This design was run with a modified .lib file in place of the original IHP SG13G2 PDK's. Gate delays, capacitances and power were changed (see the excerpt below), so these are not the results of the original IHP SG13G2. The PDK's .lef, .gds and wire RC files are unchanged.

**config.mk**
```make
export PLATFORM = ihp-sg13g2
export DESIGN_NAME = avr_uart_tx_flat
export DESIGN_NICKNAME = d
export VERILOG_FILES = /design/src/rtl/avr_uart_tx_if.sv /design/src/rtl/avr_uart_tx.sv /design/src/flat_wrapper.sv
export SDC_FILE = /design/constraint.sdc
export NUM_CORES = 1
export LEC_CHECK = 0
export CAP_MARGIN = 20
export CORE_MARGIN = 30
export CORE_UTILIZATION = 54
export DETAILED_ROUTE_END_ITERATION = 8
export DONT_BUFFER_PORTS = 1
export LIB_FILES = /design/modified/sg13g2_stdcell_typ_1p20V_25C.lib
export PLACE_DENSITY = 0.76
export SLEW_MARGIN = 10
export SYNTH_ARGS = -nofsm -noshare
export SYNTH_HDL_FRONTEND = slang
export SYNTH_SLANG_ARGS = --single-unit
```
**constraint.sdc**
```tcl
create_clock -name sysclk -period 2.1 [get_ports sysclk]
set_input_delay 0.105 -clock sysclk [delete_from_list [all_inputs] [get_ports sysclk]]
set_output_delay 0.105 -clock sysclk [all_outputs]
set_load 0.02 [all_outputs]
```
**src/rtl/avr_uart_tx_if.sv**
```systemverilog
// rtl/avr_uart_tx_if.sv - byte enqueue, status and AVR serial line bundle for avr_uart_tx
interface avr_uart_tx_if #(
    parameter int FIFO_AW = 3
);
    logic               wr_en;
    logic [7:0]         wr_data;
    logic               full;
    logic [FIFO_AW:0]   level;
    logic               overflow;
    logic               tx_idle;
    logic               avr_rx;
    logic               avr_rx_busy;

    modport master (
        output wr_en, wr_data, avr_rx_busy,
        input  full, level, overflow, tx_idle, avr_rx
    );

    modport slave (
        input  wr_en, wr_data, avr_rx_busy,
        output full, level, overflow, tx_idle, avr_rx
    );
endinterface

```
**src/rtl/avr_uart_tx.sv**
```systemverilog
// rtl/avr_uart_tx.sv - FIFO-fed 8N1 UART transmitter to the AVR with busy flow control
// Optional even parity bit when AVR_UART_TX_PARITY_EN is defined.
module avr_uart_tx #(
    parameter int CLKS_PER_BIT = 100,
    parameter int FIFO_AW      = 3
) (
    input  logic          sysclk,
    input  logic          sysrst,
    avr_uart_tx_if.slave  bus
);
    localparam int DEPTH = 2 ** FIFO_AW;
    localparam int TW    = $clog2(CLKS_PER_BIT);
    localparam logic [TW-1:0]      T_RELOAD = TW'(CLKS_PER_BIT - 1);
    localparam logic [FIFO_AW:0]   CNT_FULL = (FIFO_AW + 1)'(DEPTH);

    typedef enum logic [2:0] {S_IDLE, S_START, S_DATA, S_PARITY, S_STOP} state_t;

    logic [7:0]         mem [DEPTH];
    logic [FIFO_AW-1:0] wr_ptr, rd_ptr;
    logic [FIFO_AW:0]   count;
    logic               overflow_q;
    logic               busy_m, busy_s;
    logic               full, push, pop;

    state_t             state, state_n;
    logic [TW-1:0]      timer, timer_n;
    logic [2:0]         idx, idx_n;
    logic [7:0]         shift, shift_n;
    logic               line;
`ifdef AVR_UART_TX_PARITY_EN
    logic               par_q, par_n;
`endif

    // Full is judged on the registered count, so a write while full is lost even if a pop coincides.
    assign full = (count == CNT_FULL);
    assign push = bus.wr_en && !full;

    always_ff @(posedge sysclk) begin
        if (push) mem[wr_ptr] <= bus.wr_data;
    end

    always_ff @(posedge sysclk or posedge sysrst) begin
        if (sysrst) begin
            wr_ptr     <= '0;
            rd_ptr     <= '0;
            count      <= '0;
            overflow_q <= 1'b0;
            busy_m     <= 1'b0;
            busy_s     <= 1'b0;
            state      <= S_IDLE;
            timer      <= '0;
            idx        <= '0;
            shift      <= '0;
`ifdef AVR_UART_TX_PARITY_EN
            par_q      <= 1'b0;
`endif
        end else begin
            if (push) wr_ptr <= wr_ptr + 1'b1;
            if (pop)  rd_ptr <= rd_ptr + 1'b1;
            unique case ({push, pop})
                2'b10:   count <= count + (FIFO_AW + 1)'(1);
                2'b01:   count <= count - (FIFO_AW + 1)'(1);
                default: count <= count;
            endcase
            overflow_q <= bus.wr_en && full;
            busy_m     <= bus.avr_rx_busy;
            busy_s     <= busy_m;
            state      <= state_n;
            timer      <= timer_n;
            idx        <= idx_n;
            shift      <= shift_n;
`ifdef AVR_UART_TX_PARITY_EN
            par_q      <= par_n;
`endif
        end
    end

    always_comb begin
        state_n = state;
        timer_n = timer;
        idx_n   = idx;
        shift_n = shift;
        pop     = 1'b0;
        line    = 1'b1;
`ifdef AVR_UART_TX_PARITY_EN
        par_n   = par_q;
`endif
        unique case (state)
            S_IDLE: begin
                // busy only gates the start of a frame; an ongoing frame always completes
                if (count != '0 && !busy_s) begin
                    pop     = 1'b1;
                    shift_n = mem[rd_ptr];
`ifdef AVR_UART_TX_PARITY_EN
                    par_n   = ^mem[rd_ptr];
`endif
                    timer_n = T_RELOAD;
                    state_n = S_START;
                end
            end
            S_START: begin
                line = 1'b0;
                if (timer == '0) begin
                    timer_n = T_RELOAD;
                    idx_n   = '0;
                    state_n = S_DATA;
                end else begin
                    timer_n = timer - TW'(1);
                end
            end
            S_DATA: begin
                line = shift[0];
                if (timer == '0) begin
                    timer_n = T_RELOAD;
                    shift_n = {1'b0, shift[7:1]};
                    if (idx == 3'd7) begin
`ifdef AVR_UART_TX_PARITY_EN
                        state_n = S_PARITY;
`else
                        state_n = S_STOP;
`endif
                    end else begin
                        idx_n = idx + 3'd1;
                    end
                end else begin
                    timer_n = timer - TW'(1);
                end
            end
`ifdef AVR_UART_TX_PARITY_EN
            S_PARITY: begin
                line = par_q;
                if (timer == '0) begin
                    timer_n = T_RELOAD;
                    state_n = S_STOP;
                end else begin
                    timer_n = timer - TW'(1);
                end
            end
`endif
            S_STOP: begin
                line = 1'b1;
                if (timer == '0) begin
                    state_n = S_IDLE;
                end else begin
                    timer_n = timer - TW'(1);
                end
            end
            default: begin
                state_n = S_IDLE;
            end
        endcase
    end

    assign bus.full     = full;
    assign bus.level    = count;
    assign bus.overflow = overflow_q;
    assign bus.tx_idle  = (state == S_IDLE) && (count == '0);
    assign bus.avr_rx   = line;
endmodule

```
**src/flat_wrapper.sv**
```systemverilog
// flat-port wrapper written by rule: the top's interface ports become plain ports
module avr_uart_tx_flat 
#(
    parameter int CLKS_PER_BIT = 100,
    parameter int FIFO_AW      = 3
)
  (sysclk, sysrst, bus_wr_en, bus_wr_data, bus_avr_rx_busy, bus_full, bus_level, bus_overflow, bus_tx_idle, bus_avr_rx);
  avr_uart_tx_if #(.FIFO_AW(FIFO_AW)) bus_i ();
  input  logic sysclk;
  input  logic sysrst;
  input wire logic [$bits(bus_i.wr_en)-1:0] bus_wr_en;
  input wire logic [$bits(bus_i.wr_data)-1:0] bus_wr_data;
  input wire logic [$bits(bus_i.avr_rx_busy)-1:0] bus_avr_rx_busy;
  output wire logic [$bits(bus_i.full)-1:0] bus_full;
  output wire logic [$bits(bus_i.level)-1:0] bus_level;
  output wire logic [$bits(bus_i.overflow)-1:0] bus_overflow;
  output wire logic [$bits(bus_i.tx_idle)-1:0] bus_tx_idle;
  output wire logic [$bits(bus_i.avr_rx)-1:0] bus_avr_rx;
  assign bus_i.wr_en = bus_wr_en;
  assign bus_i.wr_data = bus_wr_data;
  assign bus_i.avr_rx_busy = bus_avr_rx_busy;
  assign bus_full = bus_i.full;
  assign bus_level = bus_i.level;
  assign bus_overflow = bus_i.overflow;
  assign bus_tx_idle = bus_i.tx_idle;
  assign bus_avr_rx = bus_i.avr_rx;
  avr_uart_tx #(.CLKS_PER_BIT(CLKS_PER_BIT), .FIFO_AW(FIFO_AW)) u_core (.sysclk(sysclk), .sysrst(sysrst), .bus(bus_i));
endmodule
```
**ihp-sg13g2_excerpts/config.mk**
```make
# From ihp-sg13g2/config.mk (excerpt)
# The design's config.mk overrides what is set with ?=.
export DONT_USE_CELLS += \
sg13g2_lgcp_1 \
sg13g2_sighold \
sg13g2_slgcp_1 \
sg13g2_dfrbp_2
export MIN_ROUTING_LAYER    ?= Metal2
export MAX_ROUTING_LAYER    ?= Metal5
```
**ihp-sg13g2_excerpts/tech.lef**
```lef
# From ihp-sg13g2/lef/sg13g2_tech.lef (excerpt)
LAYER Metal2
  TYPE ROUTING ;
  DIRECTION VERTICAL ;
  PITCH 0.48 ;
  WIDTH 0.20 ;
END Metal2
LAYER Metal3
  TYPE ROUTING ;
  DIRECTION HORIZONTAL ;
  PITCH 0.42 ;
  WIDTH 0.20 ;
END Metal3
LAYER Metal4
  TYPE ROUTING ;
  DIRECTION VERTICAL ;
  PITCH 0.48 ;
  WIDTH 0.20 ;
END Metal4
LAYER Metal5
  TYPE ROUTING ;
  DIRECTION HORIZONTAL ;
  PITCH 0.42 ;
  WIDTH 0.20 ;
END Metal5
# From ihp-sg13g2/lef/sg13g2_stdcell.lef (excerpt)
SITE CoreSite
  CLASS CORE ;
  SIZE 0.48 BY 3.78 ;
END CoreSite
```
**ihp-sg13g2_excerpts/setRC.tcl**
```tcl
# From ihp-sg13g2/setRC.tcl (excerpt)
# Resistance in kohm and capacitance in pF, per um of wire. Final timing uses extracted values instead.
set_layer_rc -layer Metal2 -resistance 2.53519E-03 -capacitance 1.69121E-04
set_layer_rc -layer Metal3 -resistance 1.54329E-03 -capacitance 1.82832E-04
set_layer_rc -layer Metal4 -resistance 6.31424E-04 -capacitance 1.66454E-04
set_layer_rc -layer Metal5 -resistance 6.84051E-04 -capacitance 8.57431E-05
set_wire_rc -signal -resistance 2.07259E-03 -capacitance 1.73072E-04
set_wire_rc -clock -resistance 2.48603E-03 -capacitance 1.44812E-04
```
**ihp-sg13g2_excerpts/modified/cells.lib**
```liberty
/* Modified .lib (not the original IHP SG13G2 values) */
/* Excerpt of the modified library that the flow read. It holds, for a selection of cell families,
   the type with the most total area after synthesis (run 1). Some cells of the worst setup path
   after layout (run 1) are included. Some of that path's arcs have their delay table, with only the
   index points near the path's slews and loads. Of an arc's conditions, only those that set its
   delay on the path are kept. The other tables are samples, cut to their first index points.
   Everything else is left out. */
/* /design/modified/sg13g2_stdcell_typ_1p20V_25C.lib (modified) */
library (sg13g2_stdcell_typ_1p20V_25C) {
  delay_model : table_lookup;
  capacitive_load_unit (1,pf);
  leakage_power_unit : "1pW";
  time_unit : "1ns";
  voltage_unit : "1V";
  nom_voltage : 1.2;
  power_lut_template (POWER_7x7ds1) {
    variable_1 : input_transition_time;
    variable_2 : total_output_net_capacitance;
  }
  lu_table_template (TIMING_DELAY_7x7ds1) {
    variable_1 : input_net_transition;
    variable_2 : total_output_net_capacitance;
  }
  power_lut_template (passive_POWER_7x1ds1) {
    variable_1 : input_transition_time;
  }
  cell (sg13g2_a22oi_1) {
    area : 10.8486;
    cell_leakage_power : 131.922;
    pin (Y) {
      direction : "output";
      function : "!((A1*A2)+(B1*B2))";
      timing () {
        related_pin : "A1";
        timing_sense : negative_unate;
        timing_type : combinational;
        cell_rise (TIMING_DELAY_7x7ds1) {
          index_1 ("0.0186, 0.0966, 0.174");
          index_2 ("0.001, 0.0234");
          values ( \
            "0.0497493, 0.170706", \
            "0.0754658, 0.201348", \
            "0.0907585, 0.226853" \
          );
        }
      }
    }
    pin (A1) {
      direction : "input";
      capacitance : 0.0048106;
      rise_capacitance : 0.00477488;
      fall_capacitance : 0.00484631;
    }
    pin (A2) {
      direction : "input";
      capacitance : 0.00479832;
      rise_capacitance : 0.00487794;
      fall_capacitance : 0.00471871;
    }
    pin (B1) {
      direction : "input";
      capacitance : 0.0047087;
      rise_capacitance : 0.00492133;
      fall_capacitance : 0.00449609;
    }
    pin (B2) {
      direction : "input";
      capacitance : 0.00467385;
      rise_capacitance : 0.00477212;
      fall_capacitance : 0.0045756;
    }
  }
  cell (sg13g2_and2_1) {
    area : 9.072;
    pin (X) {
      direction : "output";
      function : "(A*B)";
      timing () {
        related_pin : "B";
        timing_sense : positive_unate;
        timing_type : combinational;
        cell_fall (TIMING_DELAY_7x7ds1) {
          index_1 ("0.0186, 0.0966");
          index_2 ("0.0234, 0.039");
          values ( \
            "0.0778569, 0.100992", \
            "0.102311, 0.125541" \
          );
        }
      }
    }
    pin (A) {
      direction : "input";
      capacitance : 0.00363586;
      rise_capacitance : 0.00363845;
      fall_capacitance : 0.00363326;
    }
    pin (B) {
      direction : "input";
      capacitance : 0.00362665;
      rise_capacitance : 0.00370298;
      fall_capacitance : 0.00355032;
    }
  }
  cell (sg13g2_and3_1) {
    area : 12.7008;
    cell_leakage_power : 131.996;
    pin (X) {
      direction : "output";
      function : "(A*B*C)";
    }
    pin (A) {
      direction : "input";
      capacitance : 0.00362608;
      rise_capacitance : 0.0036159;
      fall_capacitance : 0.00363625;
    }
    pin (B) {
      direction : "input";
      capacitance : 0.00359561;
      rise_capacitance : 0.00365584;
      fall_capacitance : 0.00353537;
    }
    pin (C) {
      direction : "input";
      capacitance : 0.00360715;
      rise_capacitance : 0.00368455;
      fall_capacitance : 0.00352974;
    }
  }
  cell (sg13g2_buf_1) {
    area : 7.2576;
    cell_leakage_power : 75.0156;
    pin (X) {
      direction : "output";
      function : "A";
      timing () {
        related_pin : "A";
        timing_sense : positive_unate;
        timing_type : combinational;
        cell_rise (TIMING_DELAY_7x7ds1) {
          index_1 ("0.0186, 0.0966, 0.174");
          index_2 ("0.001, 0.0234, 0.039");
          values ( \
            "0.0293235, 0.0680358, 0.0937457", \
            "0.0489548, 0.0880445, 0.113796", \
            "0.0612349, 0.10076, 0.126462" \
          );
        }
      }
      internal_power () {
        related_pin : "A";
        rise_power (POWER_7x7ds1) {
          index_1 ("0.0186, 0.0966, 0.174");
          index_2 ("0.001, 0.0234");
          values ( \
            "0.00765732, 0.00820672", \
            "0.00729369, 0.00774401", \
            "0.00734459, 0.00767494" \
          );
        }
      }
    }
    pin (A) {
      direction : "input";
      capacitance : 0.00239919;
      rise_capacitance : 0.00243029;
      fall_capacitance : 0.00236809;
    }
  }
  cell (sg13g2_dfrbpq_1) {
    area : 48.9888;
    cell_leakage_power : 510.516;
    pin (Q) {
      direction : "output";
      function : "IQ";
      timing () {
        related_pin : "CLK";
        timing_sense : non_unate;
        timing_type : rising_edge;
        cell_rise (TIMING_DELAY_7x7ds1) {
          index_1 ("0.0186, 0.0966");
          index_2 ("0.039, 0.0648, 0.108");
          values ( \
            "0.174816, 0.22225, 0.301147", \
            "0.200068, 0.247266, 0.326216" \
          );
        }
      }
    }
    pin (CLK) {
      direction : "input";
      capacitance : 0.00351749;
      rise_capacitance : 0.00377107;
      fall_capacitance : 0.00322165;
      internal_power () {
        rise_power (passive_POWER_7x1ds1) {
          index_1 ("0.0186, 0.0966, 0.174");
          values ( \
            "0.0123724, 0.0119398, 0.0119693" \
          );
        }
      }
    }
    pin (D) {
      direction : "input";
      capacitance : 0.00180292;
      rise_capacitance : 0.0017901;
      fall_capacitance : 0.00181574;
    }
    pin (RESET_B) {
      direction : "input";
      capacitance : 0.00646006;
      rise_capacitance : 0.00647267;
      fall_capacitance : 0.00644954;
    }
    ff (IQ,IQN) {
      clear : "RESET_B'";
      clocked_on : "CLK";
      next_state : "D";
    }
  }
  cell (sg13g2_inv_1) {
    area : 5.4432;
    cell_leakage_power : 55.4428;
    pin (Y) {
      direction : "output";
      function : "!(A)";
      timing () {
        related_pin : "A";
        timing_sense : negative_unate;
        timing_type : combinational;
        cell_rise (TIMING_DELAY_7x7ds1) {
          index_1 ("0.0186, 0.0966");
          index_2 ("0.001, 0.0234, 0.039");
          values ( \
            "0.0164518, 0.0679175, 0.10251", \
            "0.0318667, 0.101903, 0.137874" \
          );
        }
      }
    }
    pin (A) {
      direction : "input";
      capacitance : 0.0029248;
      rise_capacitance : 0.00297758;
      fall_capacitance : 0.00287202;
    }
  }
  cell (sg13g2_mux2_1) {
    area : 18.144;
    cell_leakage_power : 302.997;
    pin (X) {
      direction : "output";
      function : "(!S*A0)+(S*A1)";
      timing () {
        related_pin : "S";
        timing_sense : negative_unate;
        timing_type : combinational;
        when : "(A0 * !A1)";
        cell_rise (TIMING_DELAY_7x7ds1) {
          index_1 ("0.174, 0.3294, 0.6408");
          index_2 ("0.001, 0.0234");
          values ( \
            "0.0915694, 0.129002", \
            "0.107443, 0.14491", \
            "0.129393, 0.166989" \
          );
        }
      }
      internal_power () {
        related_pin : "S";
        rise_power (POWER_7x7ds1) {
          index_1 ("0.0186, 0.0966, 0.174");
          index_2 ("0.001, 0.0234, 0.039");
          values ( \
            "0.010166, 0.0105923, 0.0106231", \
            "0.0100637, 0.0104683, 0.0105337", \
            "0.0100287, 0.0103541, 0.0104231" \
          );
        }
      }
    }
    pin (A0) {
      direction : "input";
      capacitance : 0.00286397;
      rise_capacitance : 0.0029077;
      fall_capacitance : 0.00282022;
    }
    pin (A1) {
      direction : "input";
      capacitance : 0.00297115;
      rise_capacitance : 0.00301471;
      fall_capacitance : 0.00292759;
    }
    pin (S) {
      direction : "input";
      capacitance : 0.00520182;
      rise_capacitance : 0.00524949;
      fall_capacitance : 0.00515415;
    }
  }
  cell (sg13g2_nand2_1) {
    area : 7.2576;
    cell_leakage_power : 90.1826;
    pin (Y) {
      direction : "output";
      function : "!(A*B)";
    }
    pin (A) {
      direction : "input";
      capacitance : 0.00294365;
      rise_capacitance : 0.00298619;
      fall_capacitance : 0.0029011;
    }
    pin (B) {
      direction : "input";
      capacitance : 0.00303768;
      rise_capacitance : 0.00315795;
      fall_capacitance : 0.0029174;
    }
  }
  cell (sg13g2_nand3_1) {
    area : 9.072;
    pin (Y) {
      direction : "output";
      function : "!(A*B*C)";
      timing () {
        related_pin : "C";
        timing_sense : negative_unate;
        timing_type : combinational;
        cell_fall (TIMING_DELAY_7x7ds1) {
          index_1 ("0.174, 0.3294");
          index_2 ("0.039, 0.0648, 0.108, 0.18");
          values ( \
            "0.186215, 0.269526, 0.408606, 0.640192", \
            "0.213592, 0.298706, 0.438253, 0.669946" \
          );
        }
      }
    }
    pin (A) {
      direction : "input";
      capacitance : 0.00293737;
      rise_capacitance : 0.00297405;
      fall_capacitance : 0.00290068;
    }
    pin (B) {
      direction : "input";
      capacitance : 0.00306968;
      rise_capacitance : 0.00317721;
      fall_capacitance : 0.00296215;
    }
    pin (C) {
      direction : "input";
      capacitance : 0.00303875;
      rise_capacitance : 0.00316226;
      fall_capacitance : 0.00291525;
    }
  }
  cell (sg13g2_nor2_1) {
    area : 7.2576;
    cell_leakage_power : 52.2418;
    pin (Y) {
      direction : "output";
      function : "!(A+B)";
    }
    pin (A) {
      direction : "input";
      capacitance : 0.00419614;
      rise_capacitance : 0.00415681;
      fall_capacitance : 0.00423547;
    }
    pin (B) {
      direction : "input";
      capacitance : 0.0040283;
      rise_capacitance : 0.00413002;
      fall_capacitance : 0.00392657;
    }
  }
  cell (sg13g2_nor3_1) {
    area : 9.072;
    pin (Y) {
      direction : "output";
      function : "!(A+B+C)";
      timing () {
        related_pin : "A";
        timing_sense : negative_unate;
        timing_type : combinational;
        cell_fall (TIMING_DELAY_7x7ds1) {
          index_1 ("0.0966, 0.174");
          index_2 ("0.001, 0.0234");
          values ( \
            "0.0489747, 0.104309", \
            "0.0643097, 0.134282" \
          );
        }
      }
      timing () {
        related_pin : "C";
        timing_sense : negative_unate;
        timing_type : combinational;
        cell_rise (TIMING_DELAY_7x7ds1) {
          index_1 ("0.0186, 0.0966, 0.174");
          index_2 ("0.001, 0.0234, 0.039, 0.0648");
          values ( \
            "0.0456251, 0.212399, 0.325789, 0.513004", \
            "0.0663402, 0.236816, 0.35065, 0.538379", \
            "0.0800101, 0.261987, 0.375562, 0.563476" \
          );
        }
      }
    }
    pin (A) {
      direction : "input";
      capacitance : 0.00415515;
      rise_capacitance : 0.00409878;
      fall_capacitance : 0.00421151;
    }
    pin (B) {
      direction : "input";
      capacitance : 0.00417072;
      rise_capacitance : 0.00415746;
      fall_capacitance : 0.00418399;
    }
    pin (C) {
      direction : "input";
      capacitance : 0.00400029;
      rise_capacitance : 0.00410713;
      fall_capacitance : 0.00389345;
    }
  }
  cell (sg13g2_o21ai_1) {
    area : 9.072;
    cell_leakage_power : 83.5824;
    pin (Y) {
      direction : "output";
      function : "!((A1+A2)*B1)";
      timing () {
        related_pin : "A1";
        timing_sense : negative_unate;
        timing_type : combinational;
        cell_rise (TIMING_DELAY_7x7ds1) {
          index_1 ("0.0186, 0.0966");
          index_2 ("0.001, 0.0234");
          values ( \
            "0.0481259, 0.161011", \
            "0.0686508, 0.184343" \
          );
        }
      }
    }
    pin (A1) {
      direction : "input";
      capacitance : 0.00448416;
      rise_capacitance : 0.00460736;
      fall_capacitance : 0.00436096;
    }
    pin (A2) {
      direction : "input";
      capacitance : 0.004443;
      rise_capacitance : 0.00469163;
      fall_capacitance : 0.00419437;
    }
    pin (B1) {
      direction : "input";
      capacitance : 0.00426881;
      rise_capacitance : 0.00438849;
      fall_capacitance : 0.00414912;
    }
  }
  cell (sg13g2_or3_1) {
    area : 12.7008;
    cell_leakage_power : 71.9346;
    pin (X) {
      direction : "output";
      function : "(A+B+C)";
      timing () {
        related_pin : "A";
        timing_sense : positive_unate;
        timing_type : combinational;
        cell_rise (TIMING_DELAY_7x7ds1) {
          index_1 ("0.0186, 0.0966, 0.174");
          index_2 ("0.001, 0.0234, 0.039");
          values ( \
            "0.0380883, 0.0779962, 0.103785", \
            "0.0622108, 0.102351, 0.128117", \
            "0.078611, 0.119396, 0.145139" \
          );
        }
      }
    }
    pin (A) {
      direction : "input";
      capacitance : 0.00277583;
      rise_capacitance : 0.00278715;
      fall_capacitance : 0.00276452;
    }
    pin (B) {
      direction : "input";
      capacitance : 0.00270456;
      rise_capacitance : 0.00274389;
      fall_capacitance : 0.00266524;
    }
    pin (C) {
      direction : "input";
      capacitance : 0.0025713;
      rise_capacitance : 0.00267435;
      fall_capacitance : 0.00246825;
    }
  }
  cell (sg13g2_tiehi) {
    area : 7.2576;
    cell_leakage_power : 63.292;
    pin (L_HI) {
      direction : "output";
      function : "1";
    }
  }
  cell (sg13g2_xnor2_1) {
    area : 14.5152;
    cell_leakage_power : 136.337;
    pin (Y) {
      direction : "output";
      function : "!(A^B)";
      timing () {
        related_pin : "A";
        timing_sense : non_unate;
        timing_type : combinational;
        cell_rise (TIMING_DELAY_7x7ds1) {
          index_1 ("0.0186, 0.0966");
          index_2 ("0.001, 0.0234");
          values ( \
            "0.0402531, 0.137947", \
            "0.060634, 0.161751" \
          );
        }
      }
    }
    pin (A) {
      direction : "input";
      capacitance : 0.00663371;
      rise_capacitance : 0.00667288;
      fall_capacitance : 0.00659455;
    }
    pin (B) {
      direction : "input";
      capacitance : 0.00600421;
      rise_capacitance : 0.00602934;
      fall_capacitance : 0.00597907;
    }
  }
}
```
Results with the modified .lib:
### Word level (Yosys, flattened, before mapping)

Memories as Yosys holds them, arrays and structs flattened.
Index checks and enable logic that the tools add are counted.

* add/subtract/negate cells: 6
* equality and inequality tests: 14
* multiplexer cells: 22
* reduce and logical (&&, ||, !) cells: 19

Operators with widths (count)
* $mux W3: 7
* $mux W7: 3
* $pmux W7 S3: 1
* $mux W8: 2
* $pmux W8 S2: 1
* $pmux W3 S4: 1
* $ne A2 B1 Y1 const B: 5
* $add A3 B1 Y3 const B: 3
* $pmux W4 S2: 1
* $logic_not A7 Y1: 1
* $sub A7 B1 Y7 const B: 1
* $eq A3 B3 Y1 const B: 2
* $pmux W3 S2: 1
* $reduce_and A3 Y1: 2
* $reduce_bool A2 Y1: 3
* $reduce_and A5 Y1: 1
* $add A4 B1 Y4 const B: 1
* $eq A4 B4 Y1 const B: 1
* $logic_and A1 B1 Y1: 4
* $logic_not A4 Y1: 1
* $mux W1: 4
* $ne A2 B2 Y1 const B: 2
* $reduce_and A4 Y1: 1
* $reduce_bool A4 Y1: 1
* 10 further kinds: 11

* flip-flop bits (word level): 34
* RAM bits: 64
* bits of input ports: 12
* output and inout port bits: 8
* word-level logic and storage cells: 72
* memories: 1

Memories
* u_core.mem: depth 8, width 8, read ports 1, clocked after memory_dff 0, write ports 1, line avr_uart_tx.sv:18 `logic [7:0] mem [DEPTH];`

### Logic depth before layout (Yosys ltp)

Gate-level depths: netlist (run 1).

* depth after elaboration: 6
* depth in mapped cells: 8
* mapped depth without buffers: 5

### Least setup slack after synthesis (run 1)

OpenSTA, ideal clock, no wires.

* path kind: register to register
* start: register u_core.count[1] (netlist: u_core.bus.level[1])
* end: memory u_core.mem[0][0]
* data arrival time: 0.843 ns
* required time: 2.023 ns
* setup slack: 1.180 ns
* cell stages (with the launch flop): 7
* clock period less this slack: 0.920 ns
* cell sequence: dfrbpq_1 buf_4 nor3_1 a21oi_1 nand2_2 nor3_2 mux2_1

* longest elaborated chain between the ends: 5

Ends and longest elaborated chain
* start, declared: line avr_uart_tx.sv:20 `logic [FIFO_AW:0] count;`
* start signal, assigned: line avr_uart_tx.sv:61 `2'b10: count <= count + (FIFO_AW + 1)'(1);`
* start signal, assigned: line avr_uart_tx.sv:62 `2'b01: count <= count - (FIFO_AW + 1)'(1);`
* start signal, assigned: line avr_uart_tx.sv:63 `default: count <= count;`
* $eq A4 B4 Y1: line avr_uart_tx.sv:35 `assign full = (count == CNT_FULL);`
* $logic_not A1 Y1: line avr_uart_tx.sv:36 `assign push = bus.wr_en && !full;`
* $logic_and A1 B1 Y1: line avr_uart_tx.sv:36
* $mux W1: line avr_uart_tx.sv:39 `if (push) mem[wr_ptr] <= bus.wr_data;`
* $mux W1 (implied by the code): line avr_uart_tx.sv:39
* end, declared: line avr_uart_tx.sv:18

Every way passes these cells.

### Worst setup path after layout (run 1)

* start: register u_core.count[0] (netlist: u_core.bus.level[0])
* end: memory u_core.mem[3][4]

* longest elaborated chain between the ends: 5

Ends and longest elaborated chain
* $eq A4 B4 Y1: line avr_uart_tx.sv:35
* net bus_full: line flat_wrapper.sv:14 `output wire logic [$bits(bus_i.full)-1:0] bus_full;`
* $logic_not A1 Y1: line avr_uart_tx.sv:36
* $logic_and A1 B1 Y1: line avr_uart_tx.sv:36
* $mux W1: line avr_uart_tx.sv:39
* $mux W1 (implied by the code): line avr_uart_tx.sv:39

The timed path passes the listed nets, and every way through them passes these cells.

### The excerpt's cells in the synthesized netlist (run 1)

Instances and area
* dfrbpq_1: count 98, area 4800.9 µm²
* mux2_1: count 72, area 1306.4 µm²
* buf_1: count 32, area 232.2 µm²
* a22oi_1: count 15, area 162.7 µm²
* nand2_1: count 21, area 152.4 µm²
* o21ai_1: count 16, area 145.2 µm²
* xnor2_1: count 9, area 130.6 µm²
* nor2_1: count 15, area 108.9 µm²
* nor3_1: count 11, area 99.8 µm²
* nand3_1: count 10, area 90.7 µm²
* inv_1: count 14, area 76.2 µm²
* or3_1: count 4, area 50.8 µm²
* and3_1: count 3, area 38.1 µm²
* and2_1: count 4, area 36.3 µm²
* tiehi: count 1, area 7.3 µm²
* types not in the excerpt (15): count 66, area 1184.8 µm²
* total: count 391, area 8623.3 µm²

### Cell delays on the worst setup path of the routed design (run 1)

With extracted wires. A load is pins plus wire; the timer also models wire resistance, so a delay can differ from the table's value at that load.

* path kind: register to register
* clock arrival at the launching flip-flop: 0.1924 ns

Arcs
* dfrbpq_1: timing arc CLK->Q, edges rise->rise, wire delay to the input 0.0000 ns, input transition 0.0205 ns, fanout 8, load capacitance 0.0421 pF, cell delay 0.1808 ns, output arrival 0.3732 ns
* nor3_1: timing arc A->Y, edges rise->fall, wire delay to the input 0.0004 ns, input transition 0.1158 ns, fanout 2, load capacitance 0.0100 pF, cell delay 0.0764 ns, output arrival 0.4500 ns
* and2_1: timing arc B->X, edges fall->fall, wire delay to the input 0.0001 ns, input transition 0.0506 ns, fanout 3, load capacitance 0.0345 pF, cell delay 0.1040 ns, output arrival 0.5541 ns
* nor3_1: timing arc C->Y, edges fall->rise, wire delay to the input 0.0001 ns, input transition 0.0748 ns, fanout 6, load capacitance 0.0292 pF, cell delay 0.2722 ns, output arrival 0.8265 ns
* nand3_1: timing arc C->Y, edges rise->fall, wire delay to the input 0.0004 ns, input transition 0.3217 ns, fanout 8, load capacitance 0.0808 pF, cell delay 0.3478 ns, output arrival 1.1747 ns
* mux2_1: timing arc S->X, edges fall->rise, wire delay to the input 0.0017 ns, input transition 0.3640 ns, fanout 1, load capacitance 0.0059 pF, cell delay 0.1181 ns, output arrival 1.2945 ns

* data arrival time: 1.2946 ns
* required time: 2.2145 ns
* setup slack: 0.9200 ns

Results with the modified .lib:
==> impl_metrics.ini, run 1 <==
[route]
drt_iter0_drc = 170
wl_mm = 13.16
viasPerCell = 6.248
drtPass1Iterations = 4
ant_nets = 0
remaining_drc_errors = 0
wl_per_cell_um = 27.42
vias = 2999

[critical_path]
worst-setup-path-type = register to register
cp.required_ns = 2.21
critPathMostFrequentCell = nor3_1
r2r-start = u_core.bus.level[0]
cp_max_fo = 8
startpoint = u_core.bus.level[0]
critical_path.endpoint_type = register
startpoint_type = register
critPathArrivalTime_ns = 1.29
ff2ff_setup_slack_ns = 0.92
slowest_stage = nand3_1
max_stage_delay_ns = 0.35
path_cells = nor3_1, and2_1, nor3_1, nand3_1, mux2_1

[sta]
grt_setup_unrepaired = false
relSlewSlack_pct = 79.69
period_share_pct = 56.19
min_period_ns = 1.180
final_max_slew_viol_count = 0
fmax_mhz = 847.4
whs_ns = 0.02112
final_hold_viol_count = 0
drv_fanout = 1
setup_viol = 0
tns_ns = 0
tightest_slew_ns = 0.5091
finalClockSkew_ns = 0.003646

[grt]
grt_first_pass_wirelength_mm = 20.82
grt.overflow.total = 0
grt.total_usage_pct = 5.319
grt_pass1_vias = 3064
antenna_found_initial = 0
grt_max_degree = 17

[hold_path]
hp-class = input port to asynchronous set/reset pin

[power]
p_leak_nw = 462.4
vdd_drop_max_mv = 11.74
powerDensity_nw_per_um2 = 706.0

[floorplan]
fp.coreArea_um2 = 15690
die_w_um = 186.4
die_h_um = 186.4
nWellTaps = 0
num_rows = 33
ios = 20
start_util_pct = 54.97
dieArea_um2 = 34730

[yosys]
seq_area_frac_synth_pct = 55.67
synth_cells = 391
synth.area.top_cells = dfrbpq_1 56%, mux2_1 15%, mux4_1 7.1%, buf_1 2.7%, a22oi_1 1.9%
synth_commonest_cells = 98 x dfrbpq_1, 72 x mux2_1, 32 x buf_1
ys_ff_latch = 98
synth_ff_type = dfrbpq_1
syn_area_um2 = 8624
synth_area_per_cell_um2 = 22.06
yosysTopAreaCellShare_pct = 55.67
ys_warn_count = 1
yosysMostFrequentCell = dfrbpq_1
synth.distinct_cells = 30
synth_area_leader_cell = dfrbpq_1

[layout]
n_antenna_cell = 0
nets = 480
syn2layout_area_growth_pct = 12.52
drive_gt1_share_pct = 8.333

[status]
status = finished with violations
violations = fanout limit

[clock_network]
root_buffer = buf_4
clkTransAtPathRegs_ns = 0.02
cts_num_sinks = 98
cts_buffers = 17
cts_buffer_depth = 2
cts_setup_buffers = 0
htree_levels = 4
cts_tree = built
worstSkewPairLatency_ns = 0.19

[run]
max_cap_viol_count = 0

[placement]
io_buffers = 0
routabilityCongestion = 0.4658
dp_hpwl_mm = 9.474
## critical path, delay by kind of cell, from the launching register on
family | cells | cell delay [ns]
and+or+nand+nor | 4 | 0.80
DFF | 1 | 0.18
muxes | 1 | 0.12
## report_power, final
group          switching, mW  internal, mW  total, mW
sequential             0.274          3.86       4.13
clock                  0.540          1.09       1.63
combinational          0.408         0.682       1.09
## stage by stage
| stage | std cells | setup WS (ns) | instance area, µm² | power [mW] | util, % |
|---|---|---|---|---|---|
| after CTS | 480 | 0.9235 | 9703 | 6.899 | 61.86 |
| after detailed placement | 439 | 0.9375 | 8945 | 5.232 | 57.02 |
| after floorplan | 454 | 1.180 | 9081 | 5.021 | - |
| after global placement | 439 | 0.9580 | 8945 | 5.185 | 57.02 |
| final | 480 | 0.9200 | 9703 | 6.851 | 61.86 |
| after global routing | 480 | 0.8348 | 9703 | 7.088 | 61.86 |
## placed cells by master, fill, tap and decap left out, types with 9 or more instances in the layout
cell type and n:
a21oi_1 13, a22oi_1 15, buf_1 23, buf_4 15, buf_8 16, dfrbpq_1 98, dlygate4sd3_1 10, inv_1 14
mux2_1 72, mux4_1 16, nand2_1 21, nand3_1 10, nor2_1 15, nor3_1 11, o21ai_1 16, tiehi 64
xnor2_1 9
## final timing paths
check | endpoint | cells past startpoint
max in group asynchronous | u_core.wr_ptr[1] | 3
min reg2reg | u_core.busy_s | 0
min in group sysclk | u_core.bus.level[1] | 3
min | u_core.busy_s | 1
max | u_core.mem[3][4] | 5
max reg2reg | u_core.mem[3][4] | 5
## sequential cells by signal, indices dropped and copies added (netlist names)
register,cells
u_core.mem,64
u_core.shift,8
u_core.timer,7
u_core.bus.level,4
u_core.idx,3
u_core.rd_ptr,3
u_core.state,3
u_core.wr_ptr,3
u_core.bus.overflow,1
u_core.busy_m,1
u_core.busy_s,1
## per-layer routing
layer / up-vias / share of wire (%) / global-route usage (%) / wire length (µm)
Metal5: - / 0.046 / 0 / 6
Metal4: 4 / 1.7 / 0.01290 / 230
Metal3: 54 / 43 / 8.265 / 5635
Metal2: 1359 / 55 / 13.57 / 7289
Metal1: 1582 / - / - / -
## logic make-up (layout without fill, tap and decap cells)
group	Yosys count	in the layout	synth area share, %
other	1	64	0.08416
XOR/XNOR	9	9	1.515
AO/OA/AOI/OAI	51	51	6.011
multiplexers	88	88	22.22
buffers and inverters	52	78	4.398
flip-flops	98	98	55.67
AND/OR/NAND/NOR	92	92	10.10
## what timing repair did
item / CTS / global route
hold buffers: 10 / 0
resized for setup: 0 / 0
endpoints found under the hold margin: 66 / 0
## final cells by class
cell class | instances | area [µm²]
tie cells | 64 | 464.5
multi-input cells | 240 | 3436
clock buffers | 31 | 595.1
repair buffers | 33 | 330.2
inverters | 14 | 76.20
fillers | 754 | 5984
flip-flops and latches | 98 | 4801
No activity file was read; power rests on OpenSTA's default activity.
==> run 2, diff against run 1 <==
- ABC_AREA: not set -> 1
- PLACE_DENSITY: 0.76 -> 0.75
- clock period: 2.1 -> 1.2 ns (I/O delays scaled with it)
Results with the modified .lib:
==> run 2 against run 1 <==
The run still ends with fanout limit unresolved. Sequential cell count unchanged. Fmax increased by 25%. Area after synthesis increased by 4.2%. Die area increased by 2.9%. Critical path type unchanged. Largest cell class unchanged. Largest power group unchanged. Highest routed layer is now Metal4.
==> impl_metrics.ini, run 2 <==
[status]
status = finished with violations
violations = fanout limit

[yosys]
synth_area_leader_cell = dfrbpq_1
synth.area.top_cells = dfrbpq_1 53%, nand2_1 16%, o21ai_1 7.4%, nand3_1 6.1%, nand2b_1 3.5%
synth_compound_area_share_pct = 7.508
seq_area_frac_synth_pct = 53.40
ys_warn_count = 1
synth_commonest_cells = 193 x nand2_1, 98 x dfrbpq_1, 73 x o21ai_1
post_synth_mux_area_share_pct = 0
yosysTopAreaCellShare_pct = 53.40
synth_cells = 594
synth_area_per_cell_um2 = 15.14
synth-simple-area-share_pct = 29.59
synth_comb_area_leader = simple AND/OR/NAND/NOR gates
synth_ff_type = dfrbpq_1
syn_area_um2 = 8990
ys_ff_latch = 98
yosys.area_share.xor_xnor_pct = 1.292
synth.distinct_cells = 21
yosysMostFrequentCell = nand2_1

[clock_network]
htree_levels = 4
cts_tree = built
clkTransAtPathRegs_ns = 0.02
root_buffer = buf_4
cts_buffer_depth = 2
cts_num_sinks = 98
cts_buffers = 17
worstSkewPairLatency_ns = 0.19

[layout]
final_common_cell = nand2_1
largestRegisters = u_core.mem x64, u_core.shift x8, u_core.timer x7
largest_register = u_core.mem
most-common-layout-cells = 193 x nand2_1, 98 x dfrbpq_1, 73 x o21ai_1, 64 x tiehi, 60 x nand3_1
multi_input_area_um2 = 3451
seqCellArea_um2 = 4801
nets = 699
n_antenna_cell = 0
largest_reg_flops = 64
syn2layout_area_growth_pct = 11.10
drive_gt1_share_pct = 8.298
fin_cells = 699
fillers = 878

[critical_path]
critPathTopFamily = simple AND/OR/NAND/NOR gates
slowest_stage = dfrbpq_1
cp_max_fo = 6
critical_path.endpoint_type = register
critPathBufInv = 5
worst-setup-path-type = register to register
max_stage_delay_ns = 0.18
cp.required_ns = 1.30
critPathArrivalTime_ns = 1.05
path_cells = inv_1, nand3_1, inv_1, nand2_1, nand2_2, inv_4, nand2_2, inv_4, nand3_1, buf_1, o21ai_1
startpoint_type = register

[route]
wl_per_cell_um = 21.98
remaining_drc_errors = 0
vias = 3995
drtPass1Iterations = 4
viasPerCell = 5.715
ant_nets = 0
wl_mm = 15.37
drt_iter0_drc = 249

[grt]
antenna_found_initial = 0
grt.overflow.total = 0
grt_first_pass_wirelength_mm = 25.05
grt_pass1_vias = 3886
grt_max_degree = 17
grt.total_usage_pct = 5.964

[floorplan]
nWellTaps = 0
dieArea_um2 = 35730
fp.coreArea_um2 = 16530
ios = 20
die_h_um = 189.0
start_util_pct = 54.38
die_w_um = 189.0
num_rows = 34

[run]
max_cap_viol_count = 0

[sta]
setup_viol = 0
finalClockSkew_ns = 0.001337
min_period_ns = 0.9455
period_share_pct = 78.79
tightest_slew_ns = 0.2236
fmax_mhz = 1058
grt_setup_unrepaired = false
tns_ns = 0
final_max_slew_viol_count = 0
drv_fanout = 1
relSlewSlack_pct = 91.08
final_hold_viol_count = 0
whs_ns = 0.08093

[hold_path]
hp-class = input port to asynchronous set/reset pin

[power]
vdd_drop_max_mv = 33.82
powerDensity_nw_per_um2 = 1147
p_leak_nw = 479.6

[placement]
dp_hpwl_mm = 11.54
dp.cells = 666
io_buffers = 0
routabilityCongestion = 0.5000
[run 2: cell types whose count changed in the layout (fill, tap and decap cells not counted), moves of 15 or more]
cell	delta
a22oi_1	-15
nand2b_1	+31
o21ai_1	+57
inv_1	+36
nand3_1	+50
mux4_1	-16
nand4_1	+19
nand2_1	+172
mux2_1	-72
[run 2: final timing paths]
kind	start	endpoint	slack, ns	cells after the start
hold / removal	sysrst	u_core.wr_ptr[0]	0.08	1
setup reg to reg	u_core.bus.level[1]	u_core.mem[1][1]	0.25	11
hold reg to reg	u_core.busy_m	u_core.busy_s	0.13	0
min in group sysclk	bus_wr_data[7]	u_core.mem[2][7]	0.08	2
setup / recovery	u_core.bus.level[1]	u_core.mem[1][1]	0.25	11
max in group asynchronous	sysrst	u_core.timer[6]	0.86	3
[run 2: layout make-up]
| type | instances | area share [%] |
|---|---|---|
| Multi-Input combinational cell | 407 | 34.55 |
| Clock buffer | 31 | 5.958 |
| Tie cell | 64 | 4.650 |
| Sequential cell | 98 | 48.07 |
| Inverter | 61 | 3.815 |
| Timing Repair Buffer | 38 | 2.961 |
[run 2: repair_timing]
| action | 4_1_cts | 5_1_grt |
|---|---|---|
| hold endpoints to repair | 3 | 0 |
| resized for setup | 0 | 0 |
| hold buffers | 2 | 0 |
| setup buffers | 0 | 0 |
[run 2: cells by family (layout without fill, tap and decap cells)]
logic type	after synthesis	count (layout)
flip-flops	98	98
AO/OA/AOI/OAI	74	74
XOR/XNOR	8	8
buffers and inverters	88	130
other	1	64
AND/OR/NAND/NOR	325	325
[run 2: metal layers]
| metal | vias up | part of all wire, % | wire, µm | track usage, % |
|---|---|---|---|---|
| Metal4 | 0 | 5.1 | 780 | 0.06168 |
| Metal5 | - | 0 | 0 | 0 |
| Metal1 | 2119 | - | - | - |
| Metal3 | 111 | 41 | 6310 | 8.812 |
| Metal2 | 1765 | 54 | 8275 | 15.76 |
[run 2: report_power, final]
part           internal, mW  total (mW)  switching (mW)
clock                  1.90        2.86           0.959
sequential             6.59        7.03           0.444
combinational         0.598        1.56           0.966
total                  9.09        11.5            2.37
[run 2: metrics by stage]
stage	cell area, µm²	power (mW)	setup WS (ns)	utilization, %
6_report	9988	11.46	0.2545	60.41
5_1_grt	9988	11.92	0.1505	60.41
4_1_cts	9988	11.50	0.2424	60.41
3_5_place_dp	9360	8.599	0.2899	56.62
3_3_place_gp	9360	8.506	0.3392	56.62
2_1_floorplan	9448	8.259	0.4406	-
